[src/rtl/regfile_pkg.sv]
// Shared constants and port-select encoding for the register file writeback path.
package regfile_pkg;
    localparam int DATA_W   = 8;
    localparam int ADDR_W   = 4;
    localparam int NUM_REGS = 2 ** ADDR_W;

    typedef enum logic {
        PORT_ALU  = 1'b0,
        PORT_LOAD = 1'b1
    } port_sel_t;
endpackage

[src/rtl/regfile_wb_arbiter_if.sv]
// Writeback requesters, issue/decode scoreboard taps and register-file write outputs.
interface regfile_wb_arbiter_if;
    import regfile_pkg::*;

    logic              r0_valid;
    logic [ADDR_W-1:0] r0_dest;
    logic [DATA_W-1:0] r0_data;
    logic              r0_ready;
    logic              r1_valid;
    logic [ADDR_W-1:0] r1_dest;
    logic [DATA_W-1:0] r1_data;
    logic              r1_ready;

    logic              issue_valid;
    logic [ADDR_W-1:0] issue_dest;
    logic [ADDR_W-1:0] chk_src1;
    logic [ADDR_W-1:0] chk_src2;
    logic              hazard;
    logic              issue_err;
    logic [NUM_REGS-1:0] pending;

    logic              RegFileWrite;
    logic [ADDR_W-1:0] Destin;
    logic [DATA_W-1:0] Datain;

    modport master (
        output r0_valid, r0_dest, r0_data, r1_valid, r1_dest, r1_data,
        output issue_valid, issue_dest, chk_src1, chk_src2,
        input  r0_ready, r1_ready, hazard, issue_err, pending,
        input  RegFileWrite, Destin, Datain
    );

    modport slave (
        input  r0_valid, r0_dest, r0_data, r1_valid, r1_dest, r1_data,
        input  issue_valid, issue_dest, chk_src1, chk_src2,
        output r0_ready, r1_ready, hazard, issue_err, pending,
        output RegFileWrite, Destin, Datain
    );
endinterface

[src/rtl/rr_arbiter2.sv]
// Two-requester round-robin arbiter; grants are combinational, zero latency.
// Under contention the port not granted last wins; both grants held low during reset.
module rr_arbiter2
    import regfile_pkg::*;
(
    input  logic      clk,
    input  logic      Reset,
    input  logic      req0,
    input  logic      req1,
    output logic      gnt0,
    output logic      gnt1,
    output port_sel_t sel
);
    port_sel_t last;

    always_ff @(posedge clk) begin
        if (Reset) begin
            last <= PORT_LOAD;
        end else if (gnt0 || gnt1) begin
            last <= gnt1 ? PORT_LOAD : PORT_ALU;
        end
    end

    always_comb begin
        gnt0 = 1'b0;
        gnt1 = 1'b0;
        if (!Reset) begin
            if (req0 && req1) begin
                gnt0 = (last == PORT_LOAD);
                gnt1 = (last == PORT_ALU);
            end else begin
                gnt0 = req0;
                gnt1 = req1;
            end
        end
    end

    assign sel = gnt1 ? PORT_LOAD : PORT_ALU;
endmodule

[src/rtl/regfile_wb_arbiter.sv]
// Arbitrates ALU/load writebacks onto the register-file write port and tracks pending destinations.
// Write appears one cycle after transfer (register loads two edges after it); requesters stall on ready.
module regfile_wb_arbiter
    import regfile_pkg::*;
(
    input  logic               clk,
    input  logic               Reset,
    regfile_wb_arbiter_if.slave bus
);
    logic                gnt0;
    logic                gnt1;
    port_sel_t           sel;
    logic                xfer;
    logic [NUM_REGS-1:0] pending_q;
    logic [NUM_REGS-1:0] pending_d;
    logic                wr_q;
    logic [ADDR_W-1:0]   dest_q;
    logic [DATA_W-1:0]   data_q;
    logic                err_q;
    logic                err_d;

    rr_arbiter2 u_arb (
        .clk   (clk),
        .Reset (Reset),
        .req0  (bus.r0_valid),
        .req1  (bus.r1_valid),
        .gnt0  (gnt0),
        .gnt1  (gnt1),
        .sel   (sel)
    );

    assign xfer = gnt0 | gnt1;

    // Clear before set so a same-cycle issue (the younger instruction) keeps the bit.
    always_comb begin
        pending_d = pending_q;
        if (wr_q) begin
            pending_d[dest_q] = 1'b0;
        end
        if (bus.issue_valid) begin
            pending_d[bus.issue_dest] = 1'b1;
        end
    end

    assign err_d = bus.issue_valid && pending_q[bus.issue_dest]
                   && !(wr_q && (dest_q == bus.issue_dest));

    always_ff @(posedge clk) begin
        if (Reset) begin
            pending_q <= '0;
            wr_q      <= 1'b0;
            dest_q    <= '0;
            data_q    <= '0;
            err_q     <= 1'b0;
        end else begin
            pending_q <= pending_d;
            wr_q      <= xfer;
            err_q     <= err_d;
            if (xfer) begin
                dest_q <= (sel == PORT_LOAD) ? bus.r1_dest : bus.r0_dest;
                data_q <= (sel == PORT_LOAD) ? bus.r1_data : bus.r0_data;
            end
        end
    end

    assign bus.r0_ready     = gnt0;
    assign bus.r1_ready     = gnt1;
    assign bus.hazard       = pending_q[bus.chk_src1] | pending_q[bus.chk_src2];
    assign bus.issue_err    = err_q;
    assign bus.pending      = pending_q;
    assign bus.RegFileWrite = wr_q;
    assign bus.Destin       = dest_q;
    assign bus.Datain       = data_q;
endmodule

[src/flat_wrapper.sv]
// flat-port wrapper written by rule: the top's interface ports become plain ports
module regfile_wb_arbiter_flat import regfile_pkg::*;
  (clk, Reset, bus_r0_valid, bus_r0_dest, bus_r0_data, bus_r1_valid, bus_r1_dest, bus_r1_data, bus_issue_valid, bus_issue_dest, bus_chk_src1, bus_chk_src2, bus_r0_ready, bus_r1_ready, bus_hazard, bus_issue_err, bus_pending, bus_RegFileWrite, bus_Destin, bus_Datain);
  regfile_wb_arbiter_if bus_i ();
  input  logic clk;
  input  logic Reset;
  input wire logic [$bits(bus_i.r0_valid)-1:0] bus_r0_valid;
  input wire logic [$bits(bus_i.r0_dest)-1:0] bus_r0_dest;
  input wire logic [$bits(bus_i.r0_data)-1:0] bus_r0_data;
  input wire logic [$bits(bus_i.r1_valid)-1:0] bus_r1_valid;
  input wire logic [$bits(bus_i.r1_dest)-1:0] bus_r1_dest;
  input wire logic [$bits(bus_i.r1_data)-1:0] bus_r1_data;
  input wire logic [$bits(bus_i.issue_valid)-1:0] bus_issue_valid;
  input wire logic [$bits(bus_i.issue_dest)-1:0] bus_issue_dest;
  input wire logic [$bits(bus_i.chk_src1)-1:0] bus_chk_src1;
  input wire logic [$bits(bus_i.chk_src2)-1:0] bus_chk_src2;
  output wire logic [$bits(bus_i.r0_ready)-1:0] bus_r0_ready;
  output wire logic [$bits(bus_i.r1_ready)-1:0] bus_r1_ready;
  output wire logic [$bits(bus_i.hazard)-1:0] bus_hazard;
  output wire logic [$bits(bus_i.issue_err)-1:0] bus_issue_err;
  output wire logic [$bits(bus_i.pending)-1:0] bus_pending;
  output wire logic [$bits(bus_i.RegFileWrite)-1:0] bus_RegFileWrite;
  output wire logic [$bits(bus_i.Destin)-1:0] bus_Destin;
  output wire logic [$bits(bus_i.Datain)-1:0] bus_Datain;
  assign bus_i.r0_valid = bus_r0_valid;
  assign bus_i.r0_dest = bus_r0_dest;
  assign bus_i.r0_data = bus_r0_data;
  assign bus_i.r1_valid = bus_r1_valid;
  assign bus_i.r1_dest = bus_r1_dest;
  assign bus_i.r1_data = bus_r1_data;
  assign bus_i.issue_valid = bus_issue_valid;
  assign bus_i.issue_dest = bus_issue_dest;
  assign bus_i.chk_src1 = bus_chk_src1;
  assign bus_i.chk_src2 = bus_chk_src2;
  assign bus_r0_ready = bus_i.r0_ready;
  assign bus_r1_ready = bus_i.r1_ready;
  assign bus_hazard = bus_i.hazard;
  assign bus_issue_err = bus_i.issue_err;
  assign bus_pending = bus_i.pending;
  assign bus_RegFileWrite = bus_i.RegFileWrite;
  assign bus_Destin = bus_i.Destin;
  assign bus_Datain = bus_i.Datain;
  regfile_wb_arbiter u_core (.clk(clk), .Reset(Reset), .bus(bus_i));
endmodule
[config.mk]
export PLATFORM = ihp-sg13g2
export DESIGN_NAME = regfile_wb_arbiter_flat
export DESIGN_NICKNAME = d
export VERILOG_FILES = /design/src/rtl/regfile_pkg.sv /design/src/rtl/regfile_wb_arbiter_if.sv /design/src/rtl/rr_arbiter2.sv /design/src/rtl/regfile_wb_arbiter.sv /design/src/flat_wrapper.sv
export SDC_FILE = /design/constraint.sdc
export NUM_CORES = 1
export LEC_CHECK = 0
export BUFFER_PORTS_ARGS = -buffer_cell sg13g2_buf_2
export CAP_MARGIN = 10
export CORE_AREA = 17 17 100 103
export CTS_BUF_LIST = sg13g2_buf_8
export CTS_CLUSTER_DIAMETER = 40
export CTS_CLUSTER_SIZE = 7
export DETAILED_ROUTE_END_ITERATION = 10
export DIE_AREA = 0 0 117 120
export PLACE_DENSITY_LB_ADDON = 0.2
export SLEW_MARGIN = 20
export SYNTH_ARGS = -nofsm -noshare
export SYNTH_HDL_FRONTEND = slang
export SYNTH_SLANG_ARGS = --single-unit
[constraint.sdc]
create_clock -name clk -period 1.09 [get_ports clk]
set_input_delay 0.109 -clock clk [delete_from_list [all_inputs] [get_ports clk]]
set_output_delay 0.109 -clock clk [all_outputs]
set_load 0.05 [all_outputs]
==> results of run 1 <==
==> where the power goes <==
group | switching, uW | internal [uW]
sequential | 33.8 | 1610
combinational | 257 | 196
clock | 318 | 606
total | 608 | 2410
==> repair_timing <==
action                                  in CTS  in global routing
endpoints found under the hold margin        0                  0
setup buffers                                3                  2
endpoints found under the setup margin       1                  3
gates resized for setup                     12                  4
pin swaps                                    0                  1
==> logic make-up after synthesis <==
logic type	Yosys count	share of synthesized area (%)
other	1	0.207
flip-flops	31	43.3
AO/OA/AOI/OAI	47	14.3
AND/OR/NAND/NOR	81	21.9
buffers and inverters	16	3.42
multiplexers	14	15.2
XOR/XNOR	4	1.66
==> flip-flops by register name, summed over array words and instances (netlist names) <==
| register | flops |
|---|---|
| u_core.bus.Datain | 8 |
| u_core.bus.issue_err | 1 |
| u_core.bus.Destin | 4 |
| u_core.u_arb.last | 1 |
| u_core.bus.RegFileWrite | 1 |
| u_core.bus.pending | 16 |
==> path summary, 6_finish.rpt <==
kind | from | slack, ns | to
worst max register to register | u_core.u_arb.last | 0.14 | u_core.bus.Datain[7]
worst min register to register | u_core.u_arb.last | 0.34 | u_core.u_arb.last
worst max-delay path | u_core.bus.pending[8] | -0.009 | bus_hazard
worst min-delay path | Reset | 0.12 | u_core.bus.Datain[2]
==> metrics by stage <==
step | std cells | utilization [%] | worst slack [ns]
final | 324 | 69.3 | -0.00944
after global routing | 324 | 69.3 | -0.0495
after CTS | 322 | 68.9 | -0.00940
after detailed placement | 309 | 65.0 | 0.0926
after global placement | 309 | 65.0 | 0.112
after floorplan | 224 | - | 0.0478
==> final cells by class <==
class,instances,area [um^2]
tie cells,31,225
multi-input cells,146,1860
repair buffers,102,889
inverters,4,21.8
clock inverters,1,5.44
flip-flops and latches,31,1540
clock buffers,9,212
fillers,341,2110
==> worst max-delay path, delay by kind of cell (launching register included) <==
kind / cells / cell delay (ns)
buf+inv: 1 / 0.10
mux: 2 / 0.41
simple gates: 1 / 0.11
flops: 1 / 0.21
==> synth_stat cells, drive strengths merged <==
cell type / n / area (um^2)
o21ai: 16 / 145
nor2b: 5 / 45.4
nor2: 13 / 94.3
and4: 12 / 174
dfrbpq: 31 / 1520
nand2b: 5 / 50.8
tiehi: 1 / 7.26
a221oi: 13 / 189
and3: 1 / 12.7
a22oi: 2 / 21.7
xor2: 3 / 43.5
nor3: 13 / 118
mux4: 14 / 533
or2: 2 / 18.1
a21oi: 16 / 145
nand4: 5 / 54.4
and2: 4 / 36.3
inv: 4 / 21.8
xnor2: 1 / 14.5
nand3b: 1 / 12.7
nand3: 3 / 27.2
buf: 12 / 98.0
nand2: 17 / 123
==> routing by layer <==
metal   GRT usage (%)  vias up
Metal5              0        -
Metal4          0.768        0
Metal3           12.4       65
Metal2           22.2      870
Metal1              -     1014
==> flow_metrics.tcl, run 1 <==
set metrics [dict create \
    start_kind "flop" \
    grt_start_max_net_pins 9 \
    area_delta_synth_final_pct 35.7 \
    worstRegToRegCells 5 \
    p_per_area_nw_per_um2 635 \
    skew_ns 0.00334 \
    drive_gt1_share_pct 30.6 \
    cts_hold_buf 0 \
    io_buffers 73 \
    wl_metal3_mm 3.60 \
    hold_viol 0 \
    fin_crit_sh_pct 101 \
    dp_hpwl_mm 6.69 \
    final_common_cell "buf_2" \
    cp.required_ns 0.98 \
    grt_util_all_layers_pct 8.46 \
    rows 22 \
    route.detailed.drc 0 \
    antenna_found_initial 0 \
    dr.pass1.iters 4 \
    place_congestion 0.530 \
    antenna_cells 0 \
    period_minus_slack_ns 1.10 \
    ys_ff_latch 31 \
    whs_ns 0.121 \
    outcome "finished with violations" \
    grt_pass1_wl_mm 13.0 \
    cts_tree "done" \
    fin_tns_setup_ns -0.00944 \
    pin_count 74 \
    drtIter0Drc 99 \
    drv_fanout 0 \
    mostFrequentLayoutCells "buf_2, tiehi, buf_1, dfrbpq_1" \
    cts_made_buffers 9 \
    fmax_ghz 0.910 \
    vias 1949 \
    die-area_um2 14000 \
    grt_overflow 0 \
    synth.distinct_cells 26 \
    hold_path_class "in2reg" \
    routed_wl_mm 8.43 \
    relSlewSlack_pct 90.1 \
    path_common_cell "mux4_1" \
    yosys_warnings 1 \
    crit_path_end_kind "output port" \
    crit_arrival_ns 0.99 \
    fp.dieW_um 117 \
    vdd.ir_drop.worst_mv 11.3 \
    path_clk_slew_ns 0.02 \
    yosysSeqAreaShare_pct 43.3 \
    fp.dieH_um 120 \
    wl_metal4_um 440 \
    root_buffer "buf_8" \
    syn_avg_cell_area_um2 18.1 \
    htreeDepth 3 \
    clock-sinks 31 \
    p_leak_uw 0.159 \
    crit_type "reg2out" \
    dpl_cell_area_um2 4470 \
    maxCapViolations 0 \
    layout_setup_ws_ns -0.00944 \
    nWellTaps 0 \
    slew_violations 0 \
    clk_latency_ns 0.17 \
    worstMarginPinSlew_ns 0.249 \
    cts.path.max_buffers 2 \
    final-setup-viol-count 1 \
    syn_area_um2 3510 \
    via_per_inst 6.02 \
    finalNetCount 366 \
    violations "setup timing" \
    final_area_um2 4760 \
    wl_per_cell_um 26.0 \
    hold_depth 2 \
    path_cells "mux4_1 -> mux4_1 -> or2_1 -> buf_4" \
    wl_metal2_mm 4.40 \
    slowest_delay_ns 0.21 \
    crit_slowest_cell "dfrbpq_2" \
    rsz0062_at_grt "true" \
    routed.top_layer "Metal4" \
    syn_inst 194 \
    postRouteAntennaNets 0 \
    power_uw 3020 \
    coreArea_um2 6870 \
    path_max_fanout 5 \
    start_util_pct 51.1 \
    first_global_vias 2041 \
]
No activity file was read; power rests on OpenSTA's default activity.
==> run 2: changes to the inputs <==
PLACE_DENSITY = 0.79   (was default)
PLACE_DENSITY_LB_ADDON = default   (was 0.2)
==> run 2 against run 1 <==
Effect of this change: the flow still finishes with violations (setup timing); clock skew is 0.0012 ns lower; cell count is 2.2% higher; register-to-register slack hardly changed; first-iteration DRC count is 39% higher; critical path depth stayed put; combinational power is 2% higher; sequential share of layout area is 0.38 points lower; highest routed layer is now Metal5; worst hold slack better by 0.012 ns; clock-buffer cell count stayed put; largest power group unchanged; worst setup slack better by 0.0029 ns; largest cell class unchanged.
==> flow_metrics.tcl, run 2 (synthesis gave the netlist of run 1 again) <==
set metrics [dict create \
    outcome "finished with violations" \
    violations "setup timing" \
    dr.pass1.iters 4 \
    cts.path.max_buffers 2 \
    grt_overflow 0 \
    place_congestion 0.547 \
    dpl_cell_area_um2 4460 \
    p_leak_uw 0.153 \
    die-area_um2 14000 \
    busiest_layer "Metal2" \
    maxCapViolations 0 \
    cts_made_buffers 9 \
    finalNetCount 373 \
    r2r_slack_ns 0.13 \
    fp.dieW_um 117 \
    clk_latency_ns 0.17 \
    antenna_cells 0 \
    comb_power_share_pct 15.3 \
    wl_per_cell_um 26.4 \
    crit_path_end_kind "output port" \
    grtUsagemetal3_pct 12.3 \
    clkPwrFrac_pct 30.1 \
    postRouteAntennaNets 0 \
    grt_pass1_wl_mm 13.5 \
    power_uw 3010 \
    area_delta_synth_final_pct 37.2 \
    first_global_vias 2055 \
    grt_start_max_net_pins 9 \
    fin_crit_sh_pct 101 \
    drive_gt1_share_pct 29.3 \
    final_area_um2 4810 \
    start_kind "flop" \
    grt_util_all_layers_pct 8.79 \
    path_clk_slew_ns 0.02 \
    clock-sinks 31 \
    period_minus_slack_ns 1.10 \
    htreeDepth 3 \
    worstMarginPinSlew_ns 0.275 \
    hold_path_class "in2reg" \
    skew_ns 0.00215 \
    p_switching_uw 598 \
    drtIter0Drc 138 \
    p_per_area_nw_per_um2 626 \
    drv_fanout 0 \
    start_util_pct 51.1 \
    crit_arrival_ns 0.99 \
    largest_reg_flops 16 \
    pin_count 74 \
    rows 22 \
    final-setup-viol-count 1 \
    vias 2029 \
    cp.required_ns 0.98 \
    crit_type "reg2out" \
    fmax_ghz 0.912 \
    mostFrequentLayoutCells "buf_2, buf_1, tiehi, dfrbpq_1" \
    grt_use_metal2_pct 24.4 \
    coreArea_um2 6870 \
    dp_hpwl_mm 6.90 \
    via_per_inst 6.13 \
    vdd.ir_drop.worst_mv 4.63 \
    swShare_pct 19.9 \
    use_metal4_pct 0.244 \
    layout_setup_ws_ns -0.00649 \
    io_buffers 73 \
    hold_viol 0 \
    relSlewSlack_pct 89.0 \
    slew_violations 0 \
    routed_wl_mm 8.73 \
    nWellTaps 0 \
    path_max_fanout 3 \
    fp.dieH_um 120 \
    root_buffer "buf_8" \
    final_common_cell "buf_2" \
    route.detailed.drc 0 \
    cts_tree "done" \
    power.internal_uw 2410 \
    rsz0062_at_grt "true" \
    antenna_found_initial 0 \
    power.share.sequential_pct 54.5 \
]
## run 2: cell types whose count changed in the layout (fill, tap and decap cells not counted), sizes merged
cell / previous run / this run
buf: 111 / 118
## run 2: final cells by class
class | instances | area (um^2)
multi-input cells | 146 | 1860
tie cells | 31 | 225
inverters | 4 | 21.8
fillers | 360 | 2060
repair buffers | 109 | 942
clock buffers | 9 | 212
flip-flops and latches | 31 | 1540
clock inverters | 1 | 5.44
## run 2: worst paths after layout
check / cells after the start / startpoint / end
max: 4 / u_core.bus.pending[15] / bus_hazard
min: 3 / bus_r1_data[0] / u_core.bus.Datain[0]
max reg2reg: 5 / u_core.u_arb.last / u_core.bus.Destin[2]
min reg2reg: 2 / u_core.bus.pending[5] / u_core.bus.pending[5]
## run 2: per-stage QoR
| stage | std cells | hold slack, ns | setup TNS (ns) | worst slack [ns] | utilization (%) |
|---|---|---|---|---|---|
| global placement | 309 | 0.300 | 0 | 0.113 | 65.0 |
| CTS | 325 | 0.127 | -0.000116 | -0.000116 | 69.3 |
| finish | 331 | 0.133 | -0.00649 | -0.00649 | 70.0 |
| detailed placement | 309 | 0.305 | 0 | 0.0931 | 65.0 |
| floorplan | 224 | 0.195 | 0 | 0.0478 | - |
| global route | 331 | 0.128 | -0.0418 | -0.0418 | 70.0 |
## run 2: power groups by stage
stage	Sequential [uW]	Clock, uW	Combinational (uW)
after floorplan	1720	0	210
after global placement	1650	0	440
after detailed placement	1650	0	447
after CTS	1640	923	455
after global routing	1650	980	496
final	1640	908	462
## run 2: worst max-delay path, stage by stage (launching register included)
cell,delay [ns]
dfrbpq_2,0.19
mux4_1,0.20
mux4_1,0.20
or2_1,0.13
buf_8,0.09
## run 2: metal layers
metal | vias up | routed length (um) | share of wire (%)
Metal2 | 907 | 4700 | 54
Metal3 | 88 | 3540 | 41
Metal5 | - | 2 | 0.023
Metal1 | 1032 | - | -
Metal4 | 2 | 490 | 5.6
## run 2: repair_timing
action | 4_1_cts | 5_1_grt
hold buffers | 0 | 0
gates resized for setup | 11 | 4
setup buffers | 6 | 6
pin swaps | 0 | 1
endpoints found under the setup margin | 1 | 3
==> run 3: changes to the inputs <==
PLACE_DENSITY = 0.81   (was 0.79)
clock period = 1.2 ns   (was 1.09 ns; I/O delays follow)
==> run 3 against run 2 <==
Effect of this change: the run now ends clean; global-route usage shrank 0.35 points; non-clock buffer count shrank 18; via count shrank 4.1%; sequential cell count is the same; sequential power shrank 9%; cell count shrank 5.4%; clock power shrank 7.4%; core utilization shrank 2.5 points; sequential share of layout area grew 0.81 points; register-to-register slack gained 0.10 ns.
==> flow_metrics.tcl, run 3 (synthesis gave the netlist of run 1 again) <==
set metrics [dict create \
    skew_ns 0.00371 \
    multi_input_area_um2 1860 \
    crit_type "reg2out" \
    path_common_cell "mux4_1" \
    rows 22 \
    fp.dieH_um 120 \
    grt_util_all_layers_pct 8.44 \
    wl_per_cell_um 26.4 \
    antenna_cells 0 \
    place_congestion 0.542 \
    vdd.ir_drop.worst_mv 6.97 \
    drv_fanout 0 \
    crit_buf_inv 1 \
    fp.dieW_um 117 \
    p_leak_uw 0.164 \
    stdcell_count 313 \
    fmax_ghz 0.873 \
    fin_tns_setup_ns 0 \
    slowest_delay_ns 0.22 \
    clk_latency_ns 0.17 \
    start_kind "flop" \
    antenna_found_initial 0 \
    relSlewSlack_pct 90.1 \
    vias 1946 \
    crit_arrival_ns 1.03 \
    dp_hpwl_mm 6.63 \
    p_per_area_nw_per_um2 589 \
    mostFrequentLayoutCells "buf_2, tiehi, dfrbpq_1, buf_1, nand2_1" \
    start_util_pct 51.1 \
    outcome "finished clean" \
    period_minus_slack_ns 1.15 \
    final_common_cell "buf_2" \
    path_max_fanout 5 \
    cp.required_ns 1.08 \
    path_delay_family "multiplexers" \
    fill_cells 348 \
    clock-sinks 31 \
    die-area_um2 14000 \
    via_per_inst 6.22 \
    cts_tree "done" \
    io_buffers 73 \
    postCtsSetupBuffers 0 \
    slew_violations 0 \
    cts_made_buffers 9 \
    htreeDepth 3 \
    grt_start_max_net_pins 9 \
    hold_viol 0 \
    dr.pass1.iters 4 \
    routed_wl_mm 8.27 \
    first_global_vias 1995 \
    grt_overflow 0 \
    area_delta_synth_final_pct 32.3 \
    worstMarginPinSlew_ns 0.249 \
    maxCapViolations 0 \
    postRouteAntennaNets 0 \
    root_buffer "buf_8" \
    nWellTaps 0 \
    coreArea_um2 6870 \
    crit_path_end_kind "output port" \
    cts.path.max_buffers 2 \
    hold_path_class "in2reg" \
    path_clk_slew_ns 0.03 \
    pin_count 74 \
    path_cells "mux4_1 -> mux4_1 -> or2_1 -> buf_2" \
    largest_reg_flops 16 \
    rsz0062_at_grt "false" \
    route.detailed.drc 0 \
    register_area_um2 1520 \
    grt_pass1_wl_mm 13.0 \
    dp.cells 303 \
    drive_gt1_share_pct 27.2 \
    crit_slowest_cell "dfrbpq_1" \
    place_ws_ns 0.184 \
    fin_crit_sh_pct 95.4 \
    drtIter0Drc 151 \
    final-setup-viol-count 0 \
    finalNetCount 355 \
    layout_setup_ws_ns 0.0549 \
]
==> run 3: cell count changes in the layout (fill, tap and decap cells not counted) <==
cell      delta
buf_1       -16
nand2_1      +1
buf_2        -1
nand2_2      -1
dfrbpq_2     -9
dfrbpq_1     +9
buf_8        -1
==> run 3: area by class of cell <==
type	instances	share of cell area [%]
clock inverter	1	0.117
multi-input combinational	146	40.1
clock buffer	9	4.58
tie	31	4.85
inverter	4	0.469
timing repair buffer	91	17.1
sequential	31	32.8
==> run 3: worst register-to-register path, stage delays in order, from the launching register on <==
cell	delay, ns
dfrbpq_1	0.19
nand2_1	0.15
nand2_1	0.16
buf_1	0.16
nor2_1	0.06
nor3_1	0.10
==> run 3: through the flow <==
stage	cell area (um^2)	hold slack, ns	total power, uW	util, %
finish	4640	0.141	2730	67.6
global route	4640	0.130	2820	67.6
CTS	4640	0.131	2750	67.5
global placement	4420	0.309	1890	64.3
floorplan	3720	0.206	1760	-
detailed placement	4420	0.312	1900	64.3
==> run 3: repair_timing <==
action / CTS / global route
setup endpoints to repair: 0 / 1
hold buffers: 0 / 0
hold endpoints to repair: 0 / 0
gates resized for setup: 0 / 2
==> run 3: per-layer routing <==
metal,routed length [um],global-route usage [%],vias up
Metal5,0,0,-
Metal4,256,0,0
Metal3,3600,12.6,56
Metal2,4410,22.6,901
Metal1,-,-,989
==> run 3: final timing paths <==
check	from	cells past startpoint	to	slack [ns]
worst max-delay path	u_core.bus.pending[7]	4	bus_hazard	0.05
worst min-delay path	bus_r1_data[6]	3	u_core.bus.Datain[6]	0.14
worst max register to register	u_core.u_arb.last	5	u_core.bus.Datain[7]	0.23
worst min register to register	u_core.u_arb.last	2	u_core.u_arb.last	0.33
==> run 3: where the power goes <==
group / internal, uW / switching (uW)
logic: 172 / 231
clock network: 551 / 290
registers: 1460 / 32.4
total: 2180 / 553
